--- config.mk ---
export PLATFORM = asap7
export DESIGN_NAME = tt_mem_port
export DESIGN_NICKNAME = d
export VERILOG_FILES = /design/src/rtl/tt_mem_port.sv
export SDC_FILE = /design/constraint.sdc
export NUM_CORES = 1
export LEC_CHECK = 0
export BUFFER_PORTS_ARGS = -buffer_cell BUFx4_ASAP7_75t_R
export CORE_ASPECT_RATIO = 0.5
export CORE_MARGIN = 2
export CORE_UTILIZATION = 35
export CORNER = TC
export DETAILED_ROUTE_END_ITERATION = 6
export PLACE_DENSITY_LB_ADDON = 0.3
export SLEW_MARGIN = 15
export SYNTH_ARGS = -nofsm -noshare
export SYNTH_HDL_FRONTEND = slang
export SYNTH_SLANG_ARGS = --single-unit
--- constraint.sdc ---
# times in ps, capacitances in fF
create_clock -name clk -period 450 [get_ports clk]
set_input_delay 45 -clock clk [delete_from_list [all_inputs] [get_ports clk]]
set_output_delay 45 -clock clk [all_outputs]
set_load 0.5 [all_outputs]
--- src/rtl/tt_mem_port.sv ---
// ---------------------------------------------------------------------------
// tt_mem_port
//   Byte-serial memory initiator. Bridges the core's word-wide request port
//   to an external responder over the TinyTapeout uio pins: each request is
//   sent as a strobed byte frame (command, address LSB first, and write data
//   LSB first for writes), then the response byte(s) are collected from the
//   dedicated inputs. A watchdog aborts a transaction whose responder goes
//   silent, so the core always gets exactly one response per request.
//
// Ports
//   clk, rst            clock, asynchronous active-high reset
//   req_valid/req_ready request handshake (ready only while idle)
//   req_we/addr/wdata   request fields, latched on acceptance
//   rsp_valid           one-cycle response pulse
//   rsp_rdata/rsp_err   response payload, held until the next response
//   bus_out/bus_oe      frame byte and pin direction (uio_out / uio_oe)
//   bus_strobe          frame byte qualifier
//   bus_in/bus_in_valid response byte and its qualifier (ui_in)
// ---------------------------------------------------------------------------
module tt_mem_port #(
    parameter int         TIMEOUT = 255,
    parameter logic [7:0] CMD_RD  = 8'h01,
    parameter logic [7:0] CMD_WR  = 8'h02
) (
    input  logic        clk,
    input  logic        rst,
    input  logic        req_valid,
    output logic        req_ready,
    input  logic        req_we,
    input  logic [31:0] req_addr,
    input  logic [31:0] req_wdata,
    output logic        rsp_valid,
    output logic [31:0] rsp_rdata,
    output logic        rsp_err,
    output logic [7:0]  bus_out,
    output logic [7:0]  bus_oe,
    output logic        bus_strobe,
    input  logic [7:0]  bus_in,
    input  logic        bus_in_valid
);

    typedef enum logic [2:0] {
        S_IDLE, S_CMD, S_ADDR, S_WDATA, S_WAIT, S_RDATA, S_RESP
    } state_t;

    state_t      state_q, state_d;
    logic [1:0]  cnt_q, cnt_d;
    logic [15:0] wdog_q, wdog_d;
    logic        req_ready_q, req_ready_d;
    logic        rsp_valid_q, rsp_valid_d;
    logic [31:0] rsp_rdata_q, rsp_rdata_d;
    logic        rsp_err_q, rsp_err_d;
    logic [7:0]  bus_out_q, bus_out_d;
    logic [7:0]  bus_oe_q, bus_oe_d;
    logic        bus_strobe_q, bus_strobe_d;

    // Datapath registers: no reset needed, always loaded before use.
    logic        we_q, we_d;
    logic [63:0] sh_q, sh_d;      // {wdata, addr}, shifted out a byte at a time
    logic [31:0] acc_q, acc_d;    // read bytes, shifted in from the top

    // The count would reach TIMEOUT at the end of this cycle.
    logic wdog_hit;
    assign wdog_hit = (({1'b0, wdog_q} + 17'd1) == 17'(TIMEOUT));

    always_comb begin
        state_d      = state_q;
        cnt_d        = cnt_q;
        wdog_d       = wdog_q;
        rsp_valid_d  = 1'b0;
        rsp_rdata_d  = rsp_rdata_q;
        rsp_err_d    = rsp_err_q;
        bus_out_d    = 8'h00;
        bus_oe_d     = 8'h00;
        bus_strobe_d = 1'b0;
        we_d         = we_q;
        sh_d         = sh_q;
        acc_d        = acc_q;

        case (state_q)
            S_IDLE: begin
                if (req_valid) begin
                    we_d         = req_we;
                    sh_d         = {req_wdata, req_addr};
                    state_d      = S_CMD;
                    bus_out_d    = req_we ? CMD_WR : CMD_RD;
                    bus_strobe_d = 1'b1;
                    bus_oe_d     = 8'hFF;
                end
            end
            S_CMD: begin
                state_d      = S_ADDR;
                cnt_d        = 2'd0;
                bus_out_d    = sh_q[7:0];
                bus_strobe_d = 1'b1;
                bus_oe_d     = 8'hFF;
                sh_d         = {8'h00, sh_q[63:8]};
            end
            S_ADDR, S_WDATA: begin
                if (cnt_q == 2'd3 && (state_q == S_WDATA || !we_q)) begin
                    // Frame complete: release the pins and start listening.
                    state_d = S_WAIT;
                    cnt_d   = 2'd0;
                    wdog_d  = 16'd0;
                end else begin
                    if (cnt_q == 2'd3) state_d = S_WDATA;
                    cnt_d        = cnt_q + 2'd1;
                    bus_out_d    = sh_q[7:0];
                    bus_strobe_d = 1'b1;
                    bus_oe_d     = 8'hFF;
                    sh_d         = {8'h00, sh_q[63:8]};
                end
            end
            S_WAIT, S_RDATA: begin
                if (bus_in_valid) begin
                    wdog_d = 16'd0;
                    if (we_q) begin
                        state_d     = S_RESP;
                        rsp_valid_d = 1'b1;
                        rsp_err_d   = bus_in[0];
                        rsp_rdata_d = 32'd0;
                    end else begin
                        acc_d = {bus_in, acc_q[31:8]};
                        cnt_d = cnt_q + 2'd1;
                        if (cnt_q == 2'd3) begin
                            state_d     = S_RESP;
                            rsp_valid_d = 1'b1;
                            rsp_err_d   = 1'b0;
                            rsp_rdata_d = {bus_in, acc_q[31:8]};
                        end else begin
                            state_d = S_RDATA;
                        end
                    end
                end else if (wdog_hit) begin
                    // Responder went silent: abort, dropping any partial data.
                    state_d     = S_RESP;
                    rsp_valid_d = 1'b1;
                    rsp_err_d   = 1'b1;
                    rsp_rdata_d = 32'd0;
                end else begin
                    wdog_d = wdog_q + 16'd1;
                end
            end
            S_RESP: begin
                state_d = S_IDLE;
            end
            default: begin
                state_d = S_IDLE;
            end
        endcase

        req_ready_d = (state_d == S_IDLE);
    end

    always_ff @(posedge clk or posedge rst) begin
        if (rst) begin
            state_q      <= S_IDLE;
            cnt_q        <= 2'd0;
            wdog_q       <= 16'd0;
            req_ready_q  <= 1'b1;
            rsp_valid_q  <= 1'b0;
            rsp_rdata_q  <= 32'd0;
            rsp_err_q    <= 1'b0;
            bus_out_q    <= 8'h00;
            bus_oe_q     <= 8'h00;
            bus_strobe_q <= 1'b0;
        end else begin
            state_q      <= state_d;
            cnt_q        <= cnt_d;
            wdog_q       <= wdog_d;
            req_ready_q  <= req_ready_d;
            rsp_valid_q  <= rsp_valid_d;
            rsp_rdata_q  <= rsp_rdata_d;
            rsp_err_q    <= rsp_err_d;
            bus_out_q    <= bus_out_d;
            bus_oe_q     <= bus_oe_d;
            bus_strobe_q <= bus_strobe_d;
        end
    end

    always_ff @(posedge clk) begin
        we_q  <= we_d;
        sh_q  <= sh_d;
        acc_q <= acc_d;
    end

    assign req_ready  = req_ready_q;
    assign rsp_valid  = rsp_valid_q;
    assign rsp_rdata  = rsp_rdata_q;
    assign rsp_err    = rsp_err_q;
    assign bus_out    = bus_out_q;
    assign bus_oe     = bus_oe_q;
    assign bus_strobe = bus_strobe_q;

endmodule

After elaboration in Yosys (flattened, before gate mapping)
Cells that the tools add are included.
{"block": "op_classes", "addsub": 3, "n_eq_ne": 14, "n_mux": 42, "bitwise": 1, "n_reduce_logical": 17}
{"operator": "one-hot mux 64 bit (3 select lines)", "count": 1}
{"operator": "two-way mux 32 bit", "count": 4}
{"operator": "two-way mux 64 bit", "count": 2}
{"operator": "two-way mux 16 bit", "count": 3}
{"operator": "one-hot mux 8 bit (3 select lines)", "count": 2}
{"operator": "one-hot mux 16 bit (2 select lines)", "count": 1}
{"operator": "two-way mux 8 bit", "count": 3}
{"operator": "adder 16 x 1 -> 17 bit (second input constant)", "count": 1}
{"operator": "equality test 17 x 8 -> 1 bit (second input constant)", "count": 1}
{"operator": "adder 16 x 1 -> 16 bit (second input constant)", "count": 1}
{"operator": "two-way mux 3 bit", "count": 5}
{"operator": "AND reduction 3 bit", "count": 5}
{"operator": "two-way mux 2 bit", "count": 7}
{"operator": "one-hot mux 3 bit (4 select lines)", "count": 1}
{"operator": "two-way mux 1 bit", "count": 11}
{"operator": "!= test 2 bit (second input constant)", "count": 5}
{"operator": "equality test 3 x 2 -> 1 bit (second input constant)", "count": 2}
{"operator": "equality test 3 bit (second input constant)", "count": 2}
{"operator": "zero test 3 bit", "count": 2}
{"operator": "one-hot mux 2 bit (3 select lines)", "count": 1}
{"operator": "nonzero test 3 bit", "count": 2}
{"operator": "nonzero test 2 bit", "count": 2}
{"operator": "OR reduction 2 bit", "count": 2}
{"operator": "equality test 3 x 1 -> 1 bit (second input constant)", "count": 1}
{"operator": "10 further kinds", "count": 10}
{"block": "word_totals", "reg_bits": 170, "inputBits": 77, "output_inout_bits": 52, "wordCells": 90}

Longest topological paths before layout
Gate-level depths: netlist of run 1.
{"block": "depth", "word_depth": 6, "depth_mapped": 11, "depth_no_buf": 7}

Worst setup path before layout of run 1
Ideal clock, no wire load.
{"block": "synth_path", "path_type": "flip-flop to flip-flop", "startpoint": "reg wdog_q[3]", "endpoint": "reg rsp_rdata_q[0], in the netlist rsp_rdata[0]", "t_arrival_ps": 360.0, "path_slack_ps": 71.2, "path_stages_with_launch": 9, "n_path_buf": 2, "cell_sequence": "DFFASRHQNx1 OR5x2 BUFx6f OR3x1 XNOR2x1 OA211x2 AOI21x1 BUFx6f OA21x2"}
{"block": "synth_via", "elab_chain_cells": 4}
{"item": "start, declared", "line_no": "48", "source": "logic [15:0] wdog_q, wdog_d;"}
{"item": "start signal, assigned", "line_no": "170", "source": "wdog_q <= wdog_d;"}
{"item": "adder 16 x 1 -> 17 bit", "line_no": "64", "source": "assign wdog_hit = (({1'b0, wdog_q} + 17'd1) == 17'(TIMEOUT));"}
{"item": "equality test 17 x 8 -> 1 bit", "line_no": "64"}
{"item": "nonzero test 2 bit (no source line)"}
{"item": "AND reduction 3 bit (no source line)"}
{"item": "end signal, assigned", "line_no": "173", "source": "rsp_rdata_q <= rsp_rdata_d;"}
{"item": "end, declared", "line_no": "51", "source": "logic [31:0] rsp_rdata_q, rsp_rdata_d;"}
No other way between the ends.
A chain may end at the register's enable or synchronous reset.

Worst setup path after layout of run 1
{"block": "layout_path", "startpoint": "reg wdog_q[1]", "endpoint": "reg rsp_rdata_q[4], in the netlist rsp_rdata[4]"}
The elaborated chain is that of the path after synthesis.

==> summary.md, run 1 <==
| Metric | Value |
|---|---|
| Status | `complete, no violations` |
| Syn avg cell area | `0.144 um2` |
| Cell area after synthesis | `107 um2` |
| Synth Flop Type | `DFFHQNx1` |
| RSZ-0062 raised after global routing | `no` |
| Register area | `50.6 um2` |
| Critical path class | `flip-flop to flip-flop` |
| Skew final | `7.95 ps` |
| Synth warn | `1` |
| Worst Path Max Fanout | `23` |
| H-tree depth | `4` |
| Layout area overhead | `23.1%` |
| Sum Neg Setup Slack | `0 ps` |
| CTS root buffer | `BUFx8` |
| PD cells | `18200 nW/um2` |
| Data required, critical path | `507 ps` |
| Layout Utilization | `43.9%` |
| Clock Sinks | `154` |
| Hold WC Path Type | `input port to flip-flop` |
| Postcts setup bufs | `0` |
| DR vias/cell | `7.22` |
| Post-synthesis cell count | `745` |
| Dpl ws | `36.6 ps` |
| Max cap viols | `0` |
| Drt drc | `0` |
| Slowest cell on crit path | `DFFASRHQNx1` |
| Most frequent cells in the layout | `BUFx4, DFFHQNx1, AOI21x1` |
| Commonest non-fill, non-tap cell in the layout | `BUFx4` |
| Global route overflow | `0` |
| First drt pass iteration count | `4` |
| Final instance count without filler cells | `1032` |
| Multi-input gate area | `48.6 um2` |
| Final setup margin | `27.6 ps` |
| Pin count of the biggest net entering global routing | `115` |
| Relative slew slack | `4.99%` |
| Core ar. | `300 um2` |
| Die ar. | `470 um2` |
| Boundary Pins | `129` |
| Post-DRT Antenna Nets | `0` |
| Final Setup Violations | `0` |
| Num CTS Buffers | `17` |
| Crit end category | `flip-flop` |
| Fill cells | `1460` |
| Final hold viol count | `0` |
| Row Count | `45` |
| Leakage | `109 nW` |
| Routed wire length | `2250 um` |
| Minimum clock period | `422 ps` |
| Drt wl/cell | `2.18 um` |
| Async SR Flop Fraction | `42.2%` |
| Slowest Stage Delay on Critical Path | `76 ps` |
| Clk Latency, worst-skew pair | `81 ps` |
| TritonCTS clock tree | `built` |
| Sequential area share after synthesis | `47.3%` |
| Post-DP HPWL | `1610 um` |
| CP startpoint kind | `flip-flop` |
| Share of layout cells above drive strength 1 | `34.8%` |
| Input/output buffers | `128` |
| Longest Clk Path Bufs | `2` |
| 1st-iter DRT viols | `247` |
| Worst VDD drop | `10.1 mV` |
| Flops & latches, synth | `154` |
| Crit-path cells | `OR5x2, OR4x2, AND3x1, OA211x2, AOI21x1, BUFx6f, OA21x2` |
| CTS clk-pin slew, worst paths | `13 ps` |
| Tcrit/Tclk final | `93.9%` |
| GRT Overall Usage | `5.80%` |
| Maximum clock rate | `2370 MHz` |
| Fin nets | `1006` |
| Wire length of the first global-routing pass | `3540 um` |
| Placed cell count | `982` |
| Vias | `7451` |
| Initial Utilization | `35.7%` |
| Chip width | `28.7 um` |
| ANT cells | `0` |
| Vias in the first global route | `6740` |
| Post-synthesis cell type count | `35` |
| Worst slew pin tran | `304 ps` |
| Slew Viols, Final | `0` |
| Die H | `16.4 um` |
| Routability-driven placement congestion ratio | `0.543` |
| Crit path DAT | `479 ps` |
-- worst max-delay path, delay by kind of cell, from the launching register on --
kind / cells / cell delay, ps
AND/OR/NAND/NOR: 3 / 161
buffers and inverters: 1 / 43
AO/OA/AOI/OAI: 3 / 113
flip-flops: 1 / 76
-- power by group --
part	leakage, nW	internal [mW]	switching, mW
registers	30.3	0.699	0.142
logic	66.6	0.522	0.495
clock network	12.3	0.359	0.182
-- Yosys cell counts (5+ instances only) --
cell,n,area [um2]
DFFHQNx1,89,26.0
INVx1,68,2.97
OA21x2,37,3.78
DFFASRHQNx1,65,24.6
OA211x2,60,7.00
OAI22x1,6,0.875
AOI21x1,77,8.98
AO21x1,47,4.11
AND2x2,21,1.84
AND4x1,6,0.612
OR3x1,9,0.787
NOR2x1,34,2.97
AND3x1,9,0.787
OAI21x1,54,6.30
AO22x1,12,1.57
NAND2x1,62,5.42
BUFx2,55,4.01
OR2x2,5,0.437
BUFx6f,5,0.729
-- final cells by class --
type / instances / share of cell area (%)
Timing Repair Buffer: 163 / 12.3
Tie cell: 65 / 2.16
Clock buffer: 27 / 5.72
Multi-Input combinational cell: 460 / 36.8
Inverter: 68 / 2.27
Tap cell: 90 / 1.99
Clock inverter: 5 / 0.354
Sequential cell: 154 / 38.4
-- per-stage QoR --
stage | area (um2) | power (mW) | hold WS, ps
after detailed placement | 122 | 1.87 | 52.2
after floorplan | 110 | 1.68 | 40.7
after global routing | 132 | 2.49 | 9.80
after CTS | 132 | 2.41 | 11.4
after global placement | 122 | 1.86 | 51.5
final | 132 | 2.40 | 12.6
-- sequential cells by signal, summed over array words and instances (netlist names) --
register and cells:
bus_oe 1, we_q 1, rsp_rdata 32, rsp_err 1
acc_q 24, req_ready 1, cnt_q 2, bus_out 8
rsp_valid 1, wdog_q 16, state_q 3, sh_q 64
-- repair_timing --
item / CTS / global route
endpoints found under the hold margin: 17 / 0
hold buffers: 18 / 0
gates resized for setup: 0 / 0
-- kinds of logic (layout without fill, tap and decap cells) --
kind of cell    count (synthesis)  in the layout  share of synthesized area, %
xor+xnor                        4              4                         0.613
buf+inv                       130            263                          7.37
simple gates                  158            158                          13.5
other cells                     1             65                        0.0409
flops                         154            154                          47.3
compound gates                298            298                          31.3
-- worst paths after layout --
kind,startpoint,to,slack (ps),cells after the start
hold / removal,req_wdata[29],sh_q[61]$_SDFFCE_PP0P_,13,3
hold reg to reg,sh_q[1]$_DFFE_PP_,bus_out[1]$_DFF_PP0_,50,1
min in group asynchronous,rst,rsp_rdata[6]$_DFFE_PP0P_,14,2
max in group asynchronous,rst,state_q[1]$_DFF_PP0_,324,3
setup reg to reg,wdog_q[1]$_DFFE_PP0P_,rsp_rdata[4]$_DFFE_PP0P_,28,7
setup / recovery,wdog_q[1]$_DFFE_PP0P_,rsp_rdata[4]$_DFFE_PP0P_,28,7
-- metal layers --
| metal | track usage (%) | vias up | wire [um] |
|---|---|---|---|
| M7 | 0 | - | 0 |
| M6 | 0 | 0 | 0 |
| M5 | 2.49 | 4 | 154 |
| M4 | 1.97 | 124 | 161 |
| M3 | 11.3 | 366 | 1070 |
| M2 | 12.6 | 4107 | 862 |
| M1 | - | 2850 | - |
Note: power is estimated with default switching activity, not from simulation.
==> run 2, diff against run 1 <==
--- a/config.mk
+++ b/config.mk
@@ -8,8 +8,9 @@
 export BUFFER_PORTS_ARGS = -buffer_cell BUFx4_ASAP7_75t_R
 export CORE_ASPECT_RATIO = 0.5
 export CORE_MARGIN = 2
-export CORE_UTILIZATION = 35
+export CORE_UTILIZATION = 27
 export CORNER = TC
+export CTS_CLUSTER_DIAMETER = 8
 export DETAILED_ROUTE_END_ITERATION = 6
 export PLACE_DENSITY_LB_ADDON = 0.3
 export SLEW_MARGIN = 15
==> run 2 against run 1 <==
Effect of this change: final area increased by 0.23%; critical path type unchanged; clock power decreased by 7.4%; largest power group unchanged; largest cell class unchanged; total power decreased by 1.6%; combinational power about the same; non-clock buffer count decreased by 4; critical path depth unchanged; die area increased by 24%.
==> summary.md, run 2 (synthesis gave the netlist of run 1 again) <==
| Metric | Value |
|---|---|
| H-tree depth | `4` |
| Sequential power share | `35.6%` |
| Status | `complete, no violations` |
| Drt wl/cell | `2.19 um` |
| Switch share | `34.8%` |
| Tot Pwr | `2.36 mW` |
| Placed Area | `123 um2` |
| Worst Path Max Fanout | `36` |
| Tcrit/Tclk final | `91.1%` |
| CP bufs+invs | `1` |
| Initial Utilization | `27.7%` |
| Clock power share | `21.2%` |
| 1st-iter DRT viols | `169` |
| Crit path DAT | `466 ps` |
| Skew final | `6.94 ps` |
| Longest Clk Path Bufs | `2` |
| Routability-driven placement congestion ratio | `0.527` |
| Final setup margin | `39.9 ps` |
| Vias in the first global route | `6814` |
| First drt pass iteration count | `4` |
| Max cap viols | `0` |
| Crit-path cells | `OR5x2, OR4x2, AND3x1, OA211x2, AOI21x1, BUFx6f, OA21x2` |
| Routed wire length | `2340 um` |
| Largest register by flop count | `sh_q` |
| Layout area overhead | `23.4%` |
| CTS root buffer | `BUFx8` |
| Clock Sinks | `154` |
| Dpl ws | `50.9 ps` |
| Critical path class | `flip-flop to flip-flop` |
| Commonest non-fill, non-tap cell in the layout | `BUFx4` |
| Worst reg2reg startpoint | `wdog_q[1]$_DFFE_PP0P_` |
| GRT Overall Usage | `4.89%` |
| Net Sw Power | `0.822 mW` |
| Pin count of the biggest net entering global routing | `115` |
| Post-DP HPWL | `1680 um` |
| Post-DRT Antenna Nets | `0` |
| CP Launch Point | `wdog_q[1]$_DFFE_PP0P_` |
| Die H | `18.1 um` |
| Clk Latency, worst-skew pair | `78 ps` |
| RSZ-0062 raised after global routing | `no` |
| TritonCTS clock tree | `built` |
| Data required, critical path | `506 ps` |
| Hold WC Path Type | `input port to flip-flop` |
| Worst VDD drop | `7.50 mV` |
| Layout Utilization | `34.2%` |
| Largest register FFs | `64` |
| Most frequent cells in the layout | `BUFx4, DFFHQNx1, AOI21x1` |
| CP startpoint kind | `flip-flop` |
| Final instance area | `132 um2` |
| Worst slew pin tran | `254 ps` |
| Wire length of the first global-routing pass | `3670 um` |
| Gate power share | `43.1%` |
| Chip width | `32.2 um` |
| Maximum clock rate | `2440 MHz` |
| PD cells | `17900 nW/um2` |
| Core ar. | `387 um2` |
| Hold path start | `bus_in[0]` |
| Internal | `1.54 mW` |
| DR vias/cell | `6.83` |
| Crit-path leading delay family | `simple AND/OR/NAND/NOR gates` |
| CTS clk-pin slew, worst paths | `12 ps` |
| Final Setup Violations | `0` |
| Input/output buffers | `128` |
| Share of layout cells above drive strength 1 | `34.5%` |
| Final hold viol count | `0` |
| Leakage | `108 nW` |
| Slew Viols, Final | `0` |
| Slowest cell on crit path | `OR5x2` |
| Row Count | `51` |
| ANT cells | `0` |
| Sum Neg Setup Slack | `0 ps` |
| Global route overflow | `0` |
| Relative slew slack | `20.7%` |
| Num CTS Buffers | `17` |
| Die ar. | `582 um2` |
| Boundary Pins | `129` |
| PostCTS Resize Cnt | `0` |
| Slowest Stage Delay on Critical Path | `85 ps` |
| Minimum clock period | `410 ps` |
| Drt drc | `0` |
| Fin nets | `1002` |
| Crit end category | `flip-flop` |
| Vias | `7282` |
[run 2: cell count changes in the layout (fill, tap and decap cells not counted), sizes merged]
cell | before | now
BUF | 190 | 185
CKINVDC | 0 | 1
[run 2: final timing paths]
path,slack (ps),end,cells past startpoint
worst max-delay path,40,rsp_rdata[5]$_DFFE_PP0P_,7
worst min-delay path,5,acc_q[24]$_DFFE_PP_,2
worst max register to register,40,rsp_rdata[5]$_DFFE_PP0P_,7
worst min register to register,50,bus_out[1]$_DFF_PP0_,1
max in group asynchronous,316,wdog_q[3]$_DFFE_PP0P_,3
min in group asynchronous,22,wdog_q[7]$_DFFE_PP0P_,2
[run 2: what timing repair did]
action                                  4_1_cts  5_1_grt
hold buffers                                 17        0
endpoints found under the setup margin        0        0
endpoints found under the hold margin        16        0
setup buffers                                 0        0
[run 2: per-stage QoR]
| stage | cells | hold WS (ps) |
|---|---|---|
| after floorplan | 809 | 40.7 |
| after global placement | 1017 | 51.8 |
| after detailed placement | 1017 | 52.2 |
| after CTS | 1066 | 1.30 |
| after global routing | 1066 | 0.666 |
| final | 1066 | 5.02 |
[run 2: worst register-to-register path: stages (launching register included)]
cell,delay (ps)
DFFASRHQNx1,78
OR5x2,85
OR4x2,70
AND3x1,27
OA211x2,35
AOI21x1,16
BUFx6f,30
OA21x2,50
[run 2: per-layer routing]
metal  wire length (um)  up-vias  global-route usage [%]
M5                  170        0                    2.29
M1                    -     2842                       -
M2                  893     3992                    10.4
M4                  142      127                    1.70
M7                    0        -                       0
M3                 1130      321                    9.62
M6                    0        0                       0
[run 2: layout make-up]
class	count	area [um2]
well taps	128	3.73
multi-input cells	460	48.6
clock inverters	6	0.773
inverters	68	2.99
fillers	1789	255
clock buffers	26	6.77
flip-flops and latches	154	50.6
tie cells	65	2.84
repair buffers	159	15.8
[run 2: power by group through the flow]
| stage | Combinational, mW | Sequential (mW) | Clock [mW] |
|---|---|---|---|
| after global routing | 1.08 | 0.854 | 0.521 |
| after CTS | 1.03 | 0.843 | 0.508 |
| final | 1.02 | 0.841 | 0.501 |
| after global placement | 1.02 | 0.852 | 0 |
| after floorplan | 0.852 | 0.829 | 0 |
| after detailed placement | 1.02 | 0.854 | 0 |
==> run 3, diff against run 2 <==
--- a/config.mk
+++ b/config.mk
@@ -5,6 +5,7 @@
 export SDC_FILE = /design/constraint.sdc
 export NUM_CORES = 1
 export LEC_CHECK = 0
+export ABC_AREA = 1
 export BUFFER_PORTS_ARGS = -buffer_cell BUFx4_ASAP7_75t_R
 export CORE_ASPECT_RATIO = 0.5
 export CORE_MARGIN = 2
@@ -12,6 +13,7 @@
 export CORNER = TC
 export CTS_CLUSTER_DIAMETER = 8
 export DETAILED_ROUTE_END_ITERATION = 6
+export GPL_ROUTABILITY_DRIVEN = 1
 export PLACE_DENSITY_LB_ADDON = 0.3
 export SLEW_MARGIN = 15
 export SYNTH_ARGS = -nofsm -noshare
==> run 3 against run 2 <==
Effect of this change: wire length is 2.5% lower; utilization is 0.27 points higher; hold slack better by 7.6 ps; via count is 2.5% lower; register-to-register slack worse by 4 ps; synthesized area is 1.0% higher; largest cell class unchanged.
==> summary.md, run 3 <==
| Metric | Value |
|---|---|
| H-tree depth | `4` |
| Syn avg cell area | `0.132 um2` |
| Synth area leader | `DFFHQNx1` |
| ANT cells | `0` |
| Wire length of the first global-routing pass | `3580 um` |
| Post-synthesis cell count | `819` |
| PD cells | `15500 nW/um2` |
| Share of layout cells above drive strength 1 | `23.2%` |
| Postcts setup bufs | `0` |
| Vias | `7102` |
| Post-DRT Antenna Nets | `0` |
| R2R cell count | `12` |
| RSZ-0062 raised after global routing | `no` |
| Final setup margin | `36.2 ps` |
| R2R setup slack | `36 ps` |
| Synth top area cells | `DFFHQNx1, DFFASRHQNx1, AO21x1, NOR2x1, OAI21x1` |
| Crit-path leading delay family | `simple AND/OR/NAND/NOR gates` |
| Routability-driven placement congestion ratio | `0.531` |
| Die H | `18.2 um` |
| Clock Sinks | `154` |
| Core ar. | `389 um2` |
| Dpl ws | `44.7 ps` |
| CP bufs+invs | `2` |
| Placed Area | `126 um2` |
| Worst r2r dst | `rsp_rdata[2]$_DFFE_PP0P_` |
| 1st-iter DRT viols | `147` |
| Final instance area | `134 um2` |
| Skew final | `8.84 ps` |
| Layout area overhead | `23.8%` |
| Input/output buffers | `128` |
| Crit end category | `flip-flop` |
| WHS | `12.6 ps` |
| Commonest non-fill, non-tap cell in the layout | `AO21x1` |
| Tcrit/Tclk final | `92.0%` |
| Status | `complete, no violations` |
| Post-DP HPWL | `1710 um` |
| Hold WC Path Type | `input port to asynchronous set/reset pin` |
| Worst Path Max Fanout | `33` |
| CTS root buffer | `BUFx8` |
| Fill cells | `1920` |
| Relative slew slack | `44.8%` |
| Row Count | `51` |
| Sequential area share after synthesis | `46.8%` |
| Critical path class | `flip-flop to flip-flop` |
| Tot Pwr | `2.07 mW` |
| Maximum clock rate | `2420 MHz` |
| Async SR Flop Fraction | `42.2%` |
| Leakage | `111 nW` |
| Slowest cell on crit path | `DFFASRHQNx1` |
| Crit path DAT | `469 ps` |
| Pin count of the biggest net entering global routing | `106` |
| Most instantiated cells after synthesis | `AO21x1, NOR2x1, INVx1` |
| Crit-path cells | `NOR2x2, NAND2x2, NOR2x2, AND2x2, NOR2x1, NOR3x2, INVx1, OAI21x1, NAND2x2, NOR2x2, BUFx6f, OAI21x1` |
| GRT Overall Usage | `4.77%` |
| Drt wl/cell | `1.98 um` |
| Worst VDD drop | `5.48 mV` |
| Worst reg2reg startpoint | `wdog_q[1]$_DFFE_PP0P_` |
| Cell area after synthesis | `108 um2` |
| Minimum clock period | `414 ps` |
| Most frequent cells in the layout | `AO21x1, NOR2x1, BUFx4` |
| Initial Utilization | `27.8%` |
| Flops & latches, synth | `154` |
| Post-synthesis cell type count | `32` |
| Routed wire length | `2280 um` |
| Yosys top cell area share | `24.0%` |
| Final Setup Violations | `0` |
| Longest Clk Path Bufs | `2` |
| Crit-path most repeated cell | `NOR2x2` |
| CTS clk-pin slew, worst paths | `13 ps` |
| First drt pass iteration count | `3` |
| Drt drc | `0` |
| Max cap viols | `0` |
| DR vias/cell | `6.16` |
| Data required, critical path | `505 ps` |
| Sum Neg Setup Slack | `0 ps` |
| Chip width | `32.3 um` |
| Slowest Stage Delay on Critical Path | `79 ps` |
| Fin nets | `1089` |
| Slew Viols, Final | `0` |
| Largest register by flop count | `sh_q` |
| Boundary Pins | `129` |
| Largest register FFs | `64` |
| CP startpoint kind | `flip-flop` |
| Vias in the first global route | `6881` |
| Synth warn | `1` |
| Die ar. | `587 um2` |
| Final hold viol count | `0` |
| Global route overflow | `0` |
| Clk Latency, worst-skew pair | `81 ps` |
| Num CTS Buffers | `17` |
| Worst slew pin tran | `177 ps` |
| Synth Flop Type | `DFFHQNx1` |
| TritonCTS clock tree | `built` |
| Top-count cell post-synth | `AO21x1` |
[run 3: changes by cell type in the layout (fill, tap and decap cells not counted), sizes merged, moves of 34 or more]
cell	before	now
NOR2	34	144
AOI21	77	10
AO21	47	146
OA21	37	3
INV	73	129
OA211	60	0
[run 3: how the worst max path moves through the flow]
stage	start	cells past startpoint	slack, ps	endpoint
3_3_place_gp	wdog_q[2]$_DFFE_PP0P_	12	54	rsp_rdata[13]$_DFFE_PP0P_
4_1_cts	wdog_q[1]$_DFFE_PP0P_	12	45	rsp_rdata[23]$_DFFE_PP0P_
5_1_grt	wdog_q[8]$_DFFE_PP0P_	13	22	rsp_rdata[8]$_DFFE_PP0P_
2_1_floorplan	wdog_q[4]$_DFFE_PP0P_	12	67	wdog_q[1]$_DFFE_PP0P_
3_5_place_dp	wdog_q[1]$_DFFE_PP0P_	12	45	rsp_rdata[3]$_DFFE_PP0P_
6_report	wdog_q[1]$_DFFE_PP0P_	12	36	rsp_rdata[2]$_DFFE_PP0P_
[run 3: area by class of cell]
| type | instances | area (um2) | area share (%) |
|---|---|---|---|
| Sequential cell | 154 | 50.6 | 37.8 |
| Multi-Input combinational cell | 495 | 48.4 | 36.2 |
| Timing Repair Buffer | 158 | 15.8 | 11.8 |
| Clock buffer | 24 | 6.33 | 4.73 |
| Inverter | 121 | 5.48 | 4.09 |
| Tap cell | 128 | 3.73 | 2.79 |
| Tie cell | 65 | 2.84 | 2.12 |
| Clock inverter | 8 | 0.714 | 0.534 |
[run 3: through the flow]
| step | std cells | utilization, % |
|---|---|---|
| after CTS | 1153 | 34.4 |
| after global placement | 1104 | 32.3 |
| after floorplan | 883 | - |
| final | 1153 | 34.4 |
| after global routing | 1153 | 34.4 |
| after detailed placement | 1104 | 32.3 |
[run 3: metal layers]
layer / part of all wire (%) / global-route usage [%] / wire [um]
M2: 38 / 9.56 / 865
M7: 0 / 0 / 0
M5: 7.0 / 1.95 / 160
M4: 5.8 / 1.90 / 133
M3: 49 / 9.88 / 1120
M6: 0 / 0 / 0
[run 3: power by group]
group	switching, mW	internal [mW]
clock	0.182	0.301
combinational	0.498	0.376
sequential	0.0923	0.622
[run 3: cell families after synthesis]
family,after synthesis,share of synthesized area [%]
compound gates,223,20.4
xor+xnor,2,0.296
buf+inv,169,8.45
flops,154,46.8
other cells,1,0.0404
simple gates,270,24.0
[run 3: what timing repair did]
action,in CTS,in global routing
gates resized for setup,0,0
hold buffers,17,0
hold endpoints to repair,17,0
endpoints found under the setup margin,0,0
[run 3: worst reg2reg max path, stage delays in order (launching register included)]
cell and delay, ps:
DFFASRHQNx1 79, NOR2x2 26, NAND2x2 33, NOR2x2 34, AND2x2 31, NOR2x1 22
NOR3x2 26, INVx1 16, OAI21x1 15, NAND2x2 22, NOR2x2 13, BUFx6f 32
OAI21x1 44
